--- src/rtl/memory_arbiter.sv ---
// Two-requester RAM arbiter: data accesses beat instruction fetches, with a per-access timeout.
// Optional hit counters (dcount/icount) are built when MEMORY_ARBITER_STATS_EN is defined.
module memory_arbiter #(
  parameter int TIMEOUT = 15
) (
  input  logic        CLK,
  input  logic        RST,
  input  logic        iREN,
  input  logic [31:0] iaddr,
  input  logic        dREN,
  input  logic        dWEN,
  input  logic [31:0] daddr,
  input  logic [31:0] dstore,
  output logic        ihit,
  output logic        dhit,
  output logic [31:0] iload,
  output logic [31:0] dload,
  output logic        ramREN,
  output logic        ramWEN,
  output logic [31:0] ramaddr,
  output logic [31:0] ramstore,
  input  logic [31:0] ramload,
  input  logic        ramready,
  output logic        err
`ifdef MEMORY_ARBITER_STATS_EN
  ,
  output logic [15:0] dcount,
  output logic [15:0] icount
`endif
);

  localparam int CW = (TIMEOUT < 1) ? 1 : $clog2(TIMEOUT + 1);
  localparam logic [CW-1:0] LAST_WAIT = CW'(TIMEOUT - 1);

  typedef enum logic [1:0] {IDLE, DACC, IACC} state_t;

  state_t        state;
  logic [CW-1:0] waitCnt;
  logic [31:0]   dloadQ;
  logic [31:0]   iloadQ;

  // Hits are combinational on ramready so the requester sees completion in the RAM's cycle.
  assign dhit  = (state == DACC) && ramready && !RST;
  assign ihit  = (state == IACC) && ramready && !RST;
  assign dload = (dhit && ramREN) ? ramload : dloadQ;
  assign iload = ihit ? ramload : iloadQ;

  always_ff @(posedge CLK) begin
    if (RST) begin
      state    <= IDLE;
      waitCnt  <= '0;
      err      <= 1'b0;
      ramREN   <= 1'b0;
      ramWEN   <= 1'b0;
      ramaddr  <= '0;
      ramstore <= '0;
      dloadQ   <= '0;
      iloadQ   <= '0;
    end else begin
      case (state)
        IDLE: begin
          waitCnt <= '0;
          if (dREN || dWEN) begin
            state    <= DACC;
            ramaddr  <= daddr;
            ramstore <= dstore;
            ramWEN   <= dWEN;
            ramREN   <= !dWEN;
          end else if (iREN) begin
            state   <= IACC;
            ramaddr <= iaddr;
            ramREN  <= 1'b1;
            ramWEN  <= 1'b0;
          end
        end
        DACC, IACC: begin
          if (ramready) begin
            state  <= IDLE;
            ramREN <= 1'b0;
            ramWEN <= 1'b0;
            if (dhit && ramREN) dloadQ <= ramload;
            if (ihit)           iloadQ <= ramload;
          end else begin
            waitCnt <= waitCnt + 1'b1;
            // The edge that brings the count to TIMEOUT abandons the access.
            if (waitCnt == LAST_WAIT) begin
              state  <= IDLE;
              ramREN <= 1'b0;
              ramWEN <= 1'b0;
              err    <= 1'b1;
            end
          end
        end
        default: state <= IDLE;
      endcase
    end
  end

`ifdef MEMORY_ARBITER_STATS_EN
  always_ff @(posedge CLK) begin
    if (RST) begin
      dcount <= '0;
      icount <= '0;
    end else begin
      if (dhit && dcount != 16'hFFFF) dcount <= dcount + 16'd1;
      if (ihit && icount != 16'hFFFF) icount <= icount + 16'd1;
    end
  end
`endif

endmodule

--- config.mk ---
export PLATFORM = asap7
export DESIGN_NAME = memory_arbiter
export DESIGN_NICKNAME = d
export VERILOG_FILES = /design/src/rtl/memory_arbiter.sv
export SDC_FILE = /design/constraint.sdc
export NUM_CORES = 1
export LEC_CHECK = 0
export BUFFER_PORTS_ARGS = -buffer_cell BUFx2_ASAP7_75t_R
export CORE_UTILIZATION = 56
export CORNER = TC
export CTS_CLUSTER_DIAMETER = 40
export DETAILED_ROUTE_END_ITERATION = 16
export PLACE_DENSITY = 0.88
export SYNTH_ARGS = -nofsm -noshare
export SYNTH_HDL_FRONTEND = slang
export SYNTH_SLANG_ARGS = --single-unit
--- constraint.sdc ---
# times in ps, capacitances in fF
create_clock -name CLK -period 610 [get_ports CLK]
set_input_delay 61 -clock CLK [delete_from_list [all_inputs] [get_ports CLK]]
set_output_delay 61 -clock CLK [all_outputs]
set_load 0.5 [all_outputs]
-- After elaboration in Yosys (flattened, before gate mapping)
Cells that the tools add are included.
Widths: inputs -> output; s select.
- register bits: 137
- bits in latches: 0
- RAM bits: 0
- bits in read-only memories: 0
- output and inout port bits: 133
- word-level logic and storage cells: 55
- memories: 0
- $add $sub $neg: 1
- multiply operators: 0
- div/mod/pow operators: 0
- magnitude comparators: 0
- equality and inequality tests: 6
- shifts and indexed selects: 0
- mux-type cells: 19
- bitwise logic cells: 1
- reduce and logical (&&, ||, !) cells: 19
- operators with widths (kind ; number):
    $mux 32 ; 4
    $reduce_and 2->1 ; 5
    $mux 2 ; 4
    $pmux 4 s2 ; 1
    $mux 1 ; 6
    $ne 3x3->1 const B ; 2
    $reduce_and 3->1 ; 2
    $logic_and 1x1->1 ; 5
    $add 4x1->4 const B ; 1
    $eq 4x4->1 const B ; 1
    $mux 4 ; 1
    $pmux 1 s2 ; 2
    $pmux 2 s2 ; 1
    $reduce_bool 2->1 ; 2
    $eq 2x1->1 const B ; 1
    $eq 2x2->1 const B ; 1
    $logic_not 1->1 ; 2
    $logic_not 2->1 ; 1
    $ne 2x2->1 const B ; 1
    $reduce_or 2->1 ; 1
    $logic_or 1x1->1 ; 1
    $not 1->1 ; 1

-- Longest topological paths before layout
Gate-level depths: netlist of run 1.
- word-level depth: 5
- gate-level depth with buffers: 7
- mapped depth without buffers: 4

-- Least setup slack after synthesis of run 1
No wires, ideal clock.
- path kind: input to output
- start point: input port RST
- end point: output port dload[0]
- arrival time: 216.9 ps
- data required time: 549.0 ps
- setup slack: 332.1 ps
- cell stages on the path: 7
- path buffers: 3
- cells stage by stage: BUFx4f -> INVx3 -> AND5x2 -> BUFx6f -> BUFx12f -> NAND2x2 -> OAI21x1
- cells in the longest elaborated chain, start to end: 4
- RTL lines (element ; line ; source):
    start, declared ; 7 ; input logic RST,
    $logic_not 1->1 ; 43 ; assign dhit = (state == DACC) && ramready && !RST;
    $logic_and 1x1->1 ; 43 ;
    $logic_and 1x1->1 ; 45 ; assign dload = (dhit && ramREN) ? ramload : dloadQ;
    $mux 32 ; -- ;
    end, declared ; 17 ; output logic [31:0] dload,
Every way passes these cells.

-- Final worst setup path of run 1
- start point: register state[0]
- end point: output port dload[8]
- cells in the longest elaborated chain, start to end: 5
- RTL lines (element ; line ; source):
    start, declared ; 37 ; state_t state;
    start signal, assigned ; 50 ; state <= IDLE;
    start signal, assigned ; 64 ; state <= DACC;
    start signal, assigned ; 70 ; state <= IACC;
    $eq 2x1->1 ; 43 ;
    $logic_and 1x1->1 (2 in a row) ; 43 ;
    $logic_and 1x1->1 ; 45 ;
    $mux 32 ; -- ;
Every way passes these cells.

==> results.txt, run 1 <==
----------------------------------------------------
[Clocking]
  TritonCTS clock tree ... built
  Buffer cell driving the clock tree root ... BUFx4_ASAP7_75t_R
  Number of buffers created by CTS ... 17
  Clock latency on the worst-skew pair ... 82 ps
  Number of clock sinks seen by CTS ... 137
  Clk pin slew, worst setup/hold paths ... 15 ps
  CTS resizes ... 0
  Total of hold buffers inserted after clock tree synthesis ... 0
  Maximum level of the CTS H-tree ... 4
  Buffer levels on the longest clock path ... 2
  Postcts setup bufs ... 0

[Route]
  Routed vias ... 7376
  ANT nets after route ... 0
  Detailed-route wire length ... 2060 µm
  Count of unresolved DRC violations after routing ... 0
  Total length of routed M3 wires ... 896 µm
  Routed wirelength normalized by instance count ... 1.86 µm
  Detailed-router iteration count before antenna repair ... 4
  Starting DRC count in detailed routing ... 225
  M4 Wirelength ... 319 µm
  Length of routed wiring on M2 ... 713 µm
  Number of vias per cell after detailed routing ... 6.68

[Placement]
  # port buffers ... 266
  Placer congestion estimate ... 0.575
  Detailed Place HPWL ... 1530 µm
  Pre-CTS WS ... 171 ps

[Yosys]
  Yosys warns ... 1
  Top cells by count, synth ... NAND2x1_ASAP7_75t_R (147), DFFHQNx1_ASAP7_75t_R (137), INVx1_ASAP7_75t_R (75)
  Netlist cell types ... 36
  Proportion of synthesized flip-flops having asynchronous set or reset ... 0%
  Post-Synthesis Net Count ... 899
  Library cell occupying the most area in the post-synthesis netlist ... DFFHQNx1_ASAP7_75t_R
  Flops & latches, synth ... 137
  Share of Yosys cell area claimed by the top area cell type ... 40.9%
  Most used standard cell by instance count after synthesis ... NAND2x1_ASAP7_75t_R
  Most area-consuming cells after synthesis ... DFFHQNx1_ASAP7_75t_R (41%), NAND2x1_ASAP7_75t_R (13%), OA211x2_ASAP7_75t_R (7.8%)
  Post-Syn Instances ... 765
  Average size of a mapped cell ... 0.128 µm²
  Post-synthesis instance area ... 97.7 µm²
  Sequential share of the synthesized area ... 40.9%
  Top_reg_cell synth ... DFFHQNx1_ASAP7_75t_R

[Timing]
  Number of failing hold endpoints at the final stage ... 0
  Worst clock skew ... 4.85 ps
  Final period demand of the worst path ... 484 ps
  Actual slew at the worst max-slew pin ... 227 ps
  Setup repair after global routing missed its margin ... false
  Final period utilization ... 79.4%
  Total negative slack for setup checks ... 0 ps
  Slew HR ... 29.0%
  Final setup margin ... 126 ps
  Final number of max-transition violations ... 0
  Maximum frequency from static timing analysis ... 2060 MHz
  Number of endpoints failing setup at the final stage ... 0

[Critical path]
  CP Max Fanout ... 63
  Class of the most critical setup path ... flip-flop to output port
  Required time of the worst setup path ... 549 ps
  Capturing element type of the critical path ... output port
  Type of element launching the critical path ... flip-flop
  Arrival time of the worst setup path ... 423 ps

[Global route]
  Global-route wire length before repair ... 3290 µm
  Global-route congestion overflow total ... 0
  Overall track demand over capacity in global routing ... 10.9%
  Largest net degree at the start of global routing ... 98
  Via count of the first global-routing pass ... 7048

[Floorplan]
  Standard-cell rows ... 48
  Starting density of the core ... 57.2%
  Die Height ... 15.2 µm
  I/O pin count ... 267
  Horizontal extent of the die ... 15.2 µm
  Total Die Area ... 231 µm²
  Standard cell core area ... 171 µm²

[Job]
  Number of max-capacitance violations reported ... 0

[Worst hold path]
  Classification of the worst-slack hold path ... input pin to flip-flop

[Pwr]
  Total leakage power ... 117 nW
  Pwr dens ... 6000 mW/mm²
  Post-layout power ... 725 µW
  Worst vdd ir ... 2430 µV

[Outcome]
  Result of the run ... completed

[Final layout]
  Post-synthesis to final-layout area growth ... 23.8%
  Number of diodes added for antenna fixing ... 0
  Number of fillers in the final layout ... 885
  Share of final-layout standard cells stronger than drive strength 1 ... 42.9%
  Final Net Count ... 1130
  Register area ... 39.9 µm²
  Multi-input gate area ... 48.8 µm²

----------------------------------------------------
registers in the layout (all words and copies together) (netlist names), 2 cells and up:
signal / flops
dloadQ: 32
ramaddr: 32
waitCnt: 4
state: 2
ramstore: 32
iloadQ: 32
per-stage QoR:
step                util [%]  std cells  hold slack, ps  cell area [µm²]
global placement        67.3       1073            61.9              115
global route            70.9       1105            3.26              121
CTS                     70.9       1105            4.98              121
detailed placement      67.3       1073            62.2              115
finish                  70.9       1105            7.80              121
floorplan                  -        765            58.8             97.7
area by class of cell:
class,count,share of cell area [%]
multi-input cells,490,40.3
flip-flops and latches,137,33.0
repair buffers,273,16.6
clock buffers,23,4.11
inverters,77,2.82
well taps,96,2.31
clock inverters,9,0.868
kinds of logic after synthesis:
kind of cell,share of synthesized area (%)
DFF,40.9
and+or+nand+nor,26.5
adders and majority gates,0.134
xor gates and xnor gates,0.164
buffers and inverters,9.23
AOI/OAI and AO/OA,23.1
cell usage in the layout, fill, tap and decap left out, types with 2 or more instances in the layout:
cell type,n
INVx3_ASAP7_75t_R,5
AOI221x1_ASAP7_75t_R,2
AO21x1_ASAP7_75t_R,65
DFFHQNx1_ASAP7_75t_R,137
BUFx2_ASAP7_75t_R,266
NOR2x1_ASAP7_75t_R,6
AND2x2_ASAP7_75t_R,34
AND4x1_ASAP7_75t_R,2
OA211x2_ASAP7_75t_R,65
OAI21x1_ASAP7_75t_R,65
OR3x1_ASAP7_75t_R,66
BUFx10_ASAP7_75t_R,19
INVx1_ASAP7_75t_R,75
OA21x2_ASAP7_75t_R,3
BUFx3_ASAP7_75t_R,6
BUFx24_ASAP7_75t_R,2
INVx6_ASAP7_75t_R,2
INVx5_ASAP7_75t_R,2
OR2x2_ASAP7_75t_R,3
AND3x1_ASAP7_75t_R,2
NAND2x2_ASAP7_75t_R,16
NAND2x1_ASAP7_75t_R,147
routing by layer:
layer	track usage [%]	share of wire, %
M7	0	0
M6	0	0
M5	4.34	6.4
M4	6.66	15
M3	19.2	43
M2	23.6	35
where the power goes:
part           switching (mW)  internal (mW)
clock                   0.114          0.178
combinational          0.0584         0.0682
sequential             0.0113          0.295
critical path: stages, from the launching register on:
cell and delay (ps):
DFFHQNx1_ASAP7_75t_R 85, INVx2_ASAP7_75t_R 21, AND5x2_ASAP7_75t_R 33, BUFx3_ASAP7_75t_R 62, NAND2x1_ASAP7_75t_R 56, OAI21x1_ASAP7_75t_R 18
BUFx2_ASAP7_75t_R 27
worst paths after layout:
path                 to  cells after the start        from  slack (ps)
max            dload[8]                      6    state[0]         126
min           dloadQ[6]                      3  ramload[6]           8
max reg2reg  dloadQ[13]                      5    state[0]         268
min reg2reg      ramWEN                      1      ramWEN          62
(Power assumes the default switching activity.)
==> run 2, diff against run 1 <==
Settings changed: CORE_UTILIZATION 56 to 47, PLACE_DENSITY 0.88 to 0.79.
Clock period 610 ps to 410 ps, I/O delays scaled along.
==> run 2 against run 1 <==
Final area grew 4.9%. Clock-buffer cell count grew 3. Routed wire length up 7.0%. Power increased by 54%. Critical path depth is the same. Largest cell class unchanged.
==> results.txt, run 2 (synthesized netlist as in run 1, its figures left out) <==
----------------------------------------------------
[Clocking]
  Number of clock sinks seen by CTS ... 137 (unchanged)
  Clock latency on the worst-skew pair ... 82 ps (about the same)
  Clk pin slew, worst setup/hold paths ... 15 ps (about the same)
  Number of buffers created by CTS ... 17 (unchanged)
  Maximum level of the CTS H-tree ... 4 (unchanged)
  Buffer levels on the longest clock path ... 2 (unchanged)
  TritonCTS clock tree ... built
  Buffer cell driving the clock tree root ... BUFx4_ASAP7_75t_R

[Timing]
  Final setup margin ... 17.9 ps (-108 ps)
  Final period utilization ... 95.6%
  Worst clock skew ... 4.63 ps (-0.218 ps)
  Setup repair after global routing missed its margin ... false
  Final number of max-transition violations ... 0 (unchanged)
  Number of failing hold endpoints at the final stage ... 0 (unchanged)
  Total negative slack for setup checks ... 0 ps (unchanged)
  Actual slew at the worst max-slew pin ... 204 ps (-23.4 ps)
  Number of endpoints failing setup at the final stage ... 0 (unchanged)
  Slew HR ... 36.3% (+7.3 points)
  Maximum frequency from static timing analysis ... 2550 MHz
  Final period demand of the worst path ... 392 ps

[Final layout]
  Non-filler instance count after layout ... 1184 (+7.1%)
  Share of final-layout standard cells stronger than drive strength 1 ... 46.7% (+3.7 points)
  Leading cell type in the layout, fill and taps excluded ... BUFx2_ASAP7_75t_R
  Final Instance Area ... 127 µm² (+4.9%)
  Commonest cells after routing, fill and taps aside ... BUFx2_ASAP7_75t_R (331), NAND2x1_ASAP7_75t_R (147), DFFHQNx1_ASAP7_75t_R (136), INVx1_ASAP7_75t_R (75), OR3x1_ASAP7_75t_R (66)
  Number of fillers in the final layout ... 1019 (+15%)
  Final Net Count ... 1200 (+6.2%)
  Number of diodes added for antenna fixing ... 0 (unchanged)
  Post-synthesis to final-layout area growth ... 29.9%

[Route]
  Detailed-route wire length ... 2210 µm (+7.0%)
  Detailed-router iteration count before antenna repair ... 4 (unchanged)
  Routed wirelength normalized by instance count ... 1.86 µm (-0.10%)
  Count of unresolved DRC violations after routing ... 0 (unchanged)
  Starting DRC count in detailed routing ... 211 (-6.2%)
  Routed vias ... 7797 (+5.7%)
  ANT nets after route ... 0 (unchanged)
  Number of vias per cell after detailed routing ... 6.59 (-1.3%)

[Job]
  Number of max-capacitance violations reported ... 0 (unchanged)

[Global route]
  Largest net degree at the start of global routing ... 73 (-26%)
  Global-route wire length before repair ... 3520 µm (+7.1%)
  Global-route congestion overflow total ... 0 (unchanged)
  Overall track demand over capacity in global routing ... 9.98% (-0.88 points)
  Via count of the first global-routing pass ... 7637 (+8.4%)

[Outcome]
  Result of the run ... completed

[Placement]
  Placed Cells incl. Taps ... 1087 (+1.3%)
  Detailed Place HPWL ... 1570 µm (+3.0%)
  Placed instance area ... 116 µm² (+0.81%)
  # port buffers ... 266 (unchanged)
  Placer congestion estimate ... 0.552 (-4.0%)
  Pre-CTS WS ... 79.9 ps (-90.8 ps)

[Floorplan]
  Die Height ... 16.4 µm (+7.9%)
  Starting density of the core ... 47.5% (-9.7 points)
  I/O pin count ... 267 (unchanged)
  Total Die Area ... 270 µm² (+17%)
  Horizontal extent of the die ... 16.4 µm (+7.9%)
  Standard cell core area ... 206 µm² (+20%)
  Standard-cell rows ... 53 (+10%)

[Critical path]
  CP Max Fanout ... 42 (-33%)
  Type of element launching the critical path ... flip-flop
  Class of the most critical setup path ... flip-flop to output port
  Capturing element type of the critical path ... output port
  Required time of the worst setup path ... 369 ps (-180 ps)
  Arrival time of the worst setup path ... 351 ps (-72 ps)

[Pwr]
  Total leakage power ... 124 nW (+5.8%)
  Pwr dens ... 8820 mW/mm² (+47%)
  Post-layout power ... 1.12 mW (+54%)
  Worst vdd ir ... 3400 µV (+40%)

[Worst hold path]
  Classification of the worst-slack hold path ... input pin to flip-flop

----------------------------------------------------
==> run 2: cell count changes in the layout (fill, tap and decap cells not counted), sizes merged <==
cell     delta
CKINVDC     -1
INV         -3
BUF        +73
==> run 2: critical path, stage by stage (launching register included) <==
cell and delay (ps):
DFFHQNx1_ASAP7_75t_R 82, INVx1_ASAP7_75t_R 19, AND4x1_ASAP7_75t_R 38, BUFx5_ASAP7_75t_R 52, NAND2x1_ASAP7_75t_R 28, OAI21x1_ASAP7_75t_R 14, BUFx2_ASAP7_75t_R 22
==> run 2: metrics by stage <==
stage | hold WS [ps] | util (%)
after floorplan | 49.8 | -
after global placement | 61.6 | 56.4
after detailed placement | 62.7 | 56.4
after CTS | 1.48 | 61.7
after global routing | 0.0798 | 61.8
final | 3.30 | 61.8
==> run 2: path summary, 6_finish.rpt <==
kind | slack (ps) | cells past startpoint | start | to
worst max-delay path | 18 | 6 | state[1] | iload[16]
worst min-delay path | 3 | 4 | ramload[31] | dloadQ[31]
worst max register to register | 110 | 5 | state[1] | ramaddr[28]
worst min register to register | 62 | 1 | ramWEN | ramWEN
==> run 2: area by class of cell <==
type | count | area [µm²] | area share (%)
multi-input cells | 490 | 48.8 | 38.4
flip-flops and latches | 137 | 40.0 | 31.5
repair buffers | 343 | 25.6 | 20.1
clock buffers | 26 | 5.73 | 4.51
inverters | 77 | 3.41 | 2.69
well taps | 106 | 3.09 | 2.44
clock inverters | 5 | 0.423 | 0.333
==> run 2: layer usage <==
| metal | track usage (%) | wire [µm] |
|---|---|---|
| M2 | 21.7 | 781 |
| M3 | 18.1 | 965 |
| M4 | 6.44 | 329 |
| M5 | 3.28 | 130 |
| M6 | 0 | 0 |
| M7 | 0 | 0 |
==> run 2: where the power goes <==
group / internal [mW] / total, mW / switching (mW)
Combinational: 0.109 / 0.201 / 0.0915
Sequential: 0.440 / 0.456 / 0.0167
Clock: 0.298 / 0.462 / 0.164
==> run 2: what timing repair did <==
item,CTS,global route
setup buffers,0,1
endpoints found under the hold margin,97,0
resized for setup,2,2
endpoints found under the setup margin,33,41
hold buffers,65,0
pin swaps,0,1
==> run 3, diff against run 2 <==
Settings changed: CORE_UTILIZATION 47 to 38, PLACE_DENSITY 0.79 to 0.66.
==> run 3 against run 2 <==
Power down 3.5%. Sequential power about the same. Maximum frequency down 0.70%. Sequential share of layout area down 0.23 points. Clock skew up 0.37 ps. Global-route usage down 1.8 points. Via count down 2.6%. Non-clock buffer count up 8. Clock power down 8.4%. Register-to-register slack better by 3 ps. First-iteration DRC count up 0.95%.
==> results.txt, run 3 (synthesized netlist as in run 1, its figures left out) <==
----------------------------------------------------
[Floorplan]
  Horizontal extent of the die ... 18.0 µm (+9.8%)
  I/O pin count ... 267 (unchanged)
  Starting density of the core ... 38.4% (-9.2 points)
  Total Die Area ... 325 µm² (+21%)
  Standard cell core area ... 255 µm² (+24%)
  Die Height ... 18.0 µm (+9.8%)
  Standard-cell rows ... 59 (+11%)

[Clocking]
  Buffer cell driving the clock tree root ... BUFx4_ASAP7_75t_R
  Clk pin slew, worst setup/hold paths ... 16 ps (about the same)
  Number of clock sinks seen by CTS ... 137 (unchanged)
  Maximum level of the CTS H-tree ... 4 (unchanged)
  TritonCTS clock tree ... built
  Buffer levels on the longest clock path ... 2 (unchanged)
  Clock latency on the worst-skew pair ... 83 ps (about the same)
  Number of buffers created by CTS ... 17 (unchanged)

[Timing]
  Actual slew at the worst max-slew pin ... 193 ps (-10.9 ps)
  Number of failing hold endpoints at the final stage ... 0 (unchanged)
  Final setup margin ... 15.2 ps (-2.75 ps)
  Final period demand of the worst path ... 395 ps (+2.75 ps)
  Worst clock skew ... 5.00 ps (+0.369 ps)
  Final period utilization ... 96.3% (+0.67 points)
  Slew HR ... 39.7% (+3.4 points)
  Number of endpoints failing setup at the final stage ... 0 (unchanged)
  Maximum frequency from static timing analysis ... 2530 MHz (-0.70%)
  Final number of max-transition violations ... 0 (unchanged)

[Placement]
  Pre-CTS WS ... 76.0 ps (-3.88 ps)
  Detailed Place HPWL ... 1600 µm (+1.8%)
  Placer congestion estimate ... 0.543 (-1.6%)
  # port buffers ... 266 (unchanged)
  Placed instance area ... 116 µm² (+0.25%)

[Global route]
  M2 GRT Util ... 18.0% (-3.7 points)
  Via count of the first global-routing pass ... 7389 (-3.2%)
  Most used routing layer ... M2
  Global-route wire length before repair ... 3500 µm (-0.68%)
  Global-route congestion overflow total ... 0 (unchanged)
  M4 usage ... 5.35% (-1.1 points)
  Overall track demand over capacity in global routing ... 8.17% (-1.8 points)
  Largest net degree at the start of global routing ... 73 (unchanged)
  Global Route M3 Usage ... 14.4% (-3.7 points)

[Final layout]
  Number of diodes added for antenna fixing ... 0 (unchanged)
  Number of fillers in the final layout ... 1374 (+35%)
  Leading cell type in the layout, fill and taps excluded ... BUFx2_ASAP7_75t_R
  Core occupancy in the finished layout ... 50.2% (-12 points)
  Share of final-layout standard cells stronger than drive strength 1 ... 47.3% (+0.63 points)
  Commonest cells after routing, fill and taps aside ... BUFx2_ASAP7_75t_R (339), NAND2x1_ASAP7_75t_R (147), DFFHQNx1_ASAP7_75t_R (135), INVx1_ASAP7_75t_R (75), OR3x1_ASAP7_75t_R (66)
  Final Net Count ... 1208 (+0.67%)
  Post-synthesis to final-layout area growth ... 30.9%
  Final Instance Area ... 128 µm² (+0.78%)

[Route]
  Detailed-router iteration count before antenna repair ... 3 (-1)
  ANT nets after route ... 0 (unchanged)
  Routed wirelength normalized by instance count ... 1.84 µm (-1.4%)
  Starting DRC count in detailed routing ... 213 (+0.95%)
  Routed vias ... 7591 (-2.6%)
  Detailed-route wire length ... 2210 µm (+0.36%)
  Count of unresolved DRC violations after routing ... 0 (unchanged)
  Number of vias per cell after detailed routing ... 6.30 (-4.3%)
  M4 Wirelength ... 308 µm (-6.4%)
  Length of routed wiring on M2 ... 858 µm (+9.9%)
  Total length of routed M3 wires ... 932 µm (-3.4%)

[Critical path]
  Required time of the worst setup path ... 369 ps (about the same)
  CP Max Fanout ... 36 (-14%)
  Class of the most critical setup path ... flip-flop to output port
  Type of element launching the critical path ... flip-flop
  Arrival time of the worst setup path ... 354 ps (+3 ps)
  Capturing element type of the critical path ... output port

[Pwr]
  Worst vdd ir ... 3280 µV (-3.4%)
  Post-layout power ... 1.08 mW (-3.5%)
  Pwr dens ... 8440 mW/mm² (-4.2%)
  Total leakage power ... 123 nW (-0.38%)

[Outcome]
  Result of the run ... completed

[Job]
  Number of max-capacitance violations reported ... 0 (unchanged)

[Worst hold path]
  Classification of the worst-slack hold path ... input pin to flip-flop

----------------------------------------------------
-- run 3: changes by cell type in the layout (fill, tap and decap cells not counted), moves of 2 or more --
cell	delta
BUFx10_ASAP7_75t_R	-4
BUFx2_ASAP7_75t_R	+8
BUFx4f_ASAP7_75t_R	-2
CKINVDCx5p33_ASAP7_75t_R	+2
INVx6_ASAP7_75t_R	+3
-- run 3: power by group --
group          internal, mW  switching (mW)  total [mW]
Combinational         0.110          0.0906       0.201
Clock                 0.239           0.184       0.423
Sequential            0.439          0.0163       0.455
-- run 3: repair_timing --
action                     in CTS  in global routing
setup endpoints to repair      20                 47
setup buffers                   0                  2
gates resized for setup         2                  4
hold buffers                   65                  7
cloned                          0                  0
hold endpoints to repair       97                  7
-- run 3: path summary, 6_finish.rpt --
kind / from / end / slack [ps] / cells after the start
max: state[0] / dload[24] / 15 / 6
max reg2reg: state[0] / ramaddr[4] / 113 / 6
min: ramload[3] / dloadQ[3] / 4 / 4
min reg2reg: ramWEN / ramWEN / 62 / 1
-- run 3: area by class of cell --
type,instances,area (µm²),share of cell area (%)
multi-input combinational,490,48.8,38.1
sequential,137,40.0,31.3
timing repair buffer,351,26.1,20.4
clock buffer,20,4.32,3.37
tap,118,3.44,2.69
inverter,77,3.41,2.67
clock inverter,12,1.87,1.46
-- run 3: per-layer routing --
layer	share of wire (%)	vias up
M1	-	3154
M2	39	3825
M3	42	469
M4	14	139
M5	5.2	4
M6	0	0
M7	0	-
-- run 3: critical path: stages, from the launching register on --
cell	delay, ps
DFFHQNx2_ASAP7_75t_R	75
INVx2_ASAP7_75t_R	19
AND5x2_ASAP7_75t_R	43
BUFx4_ASAP7_75t_R	54
NAND2x1_ASAP7_75t_R	29
OAI21x1_ASAP7_75t_R	13
BUFx2_ASAP7_75t_R	22
-- run 3: stage by stage --
stage | hold slack [ps] | setup TNS (ps) | std cells
after floorplan | 49.8 | 0 | 765
after global placement | 62.1 | 0 | 1099
after detailed placement | 60.8 | 0 | 1099
after CTS | 0.142 | 0 | 1196
after global routing | 0.319 | -1.31 | 1205
final | 4.15 | 0 | 1205
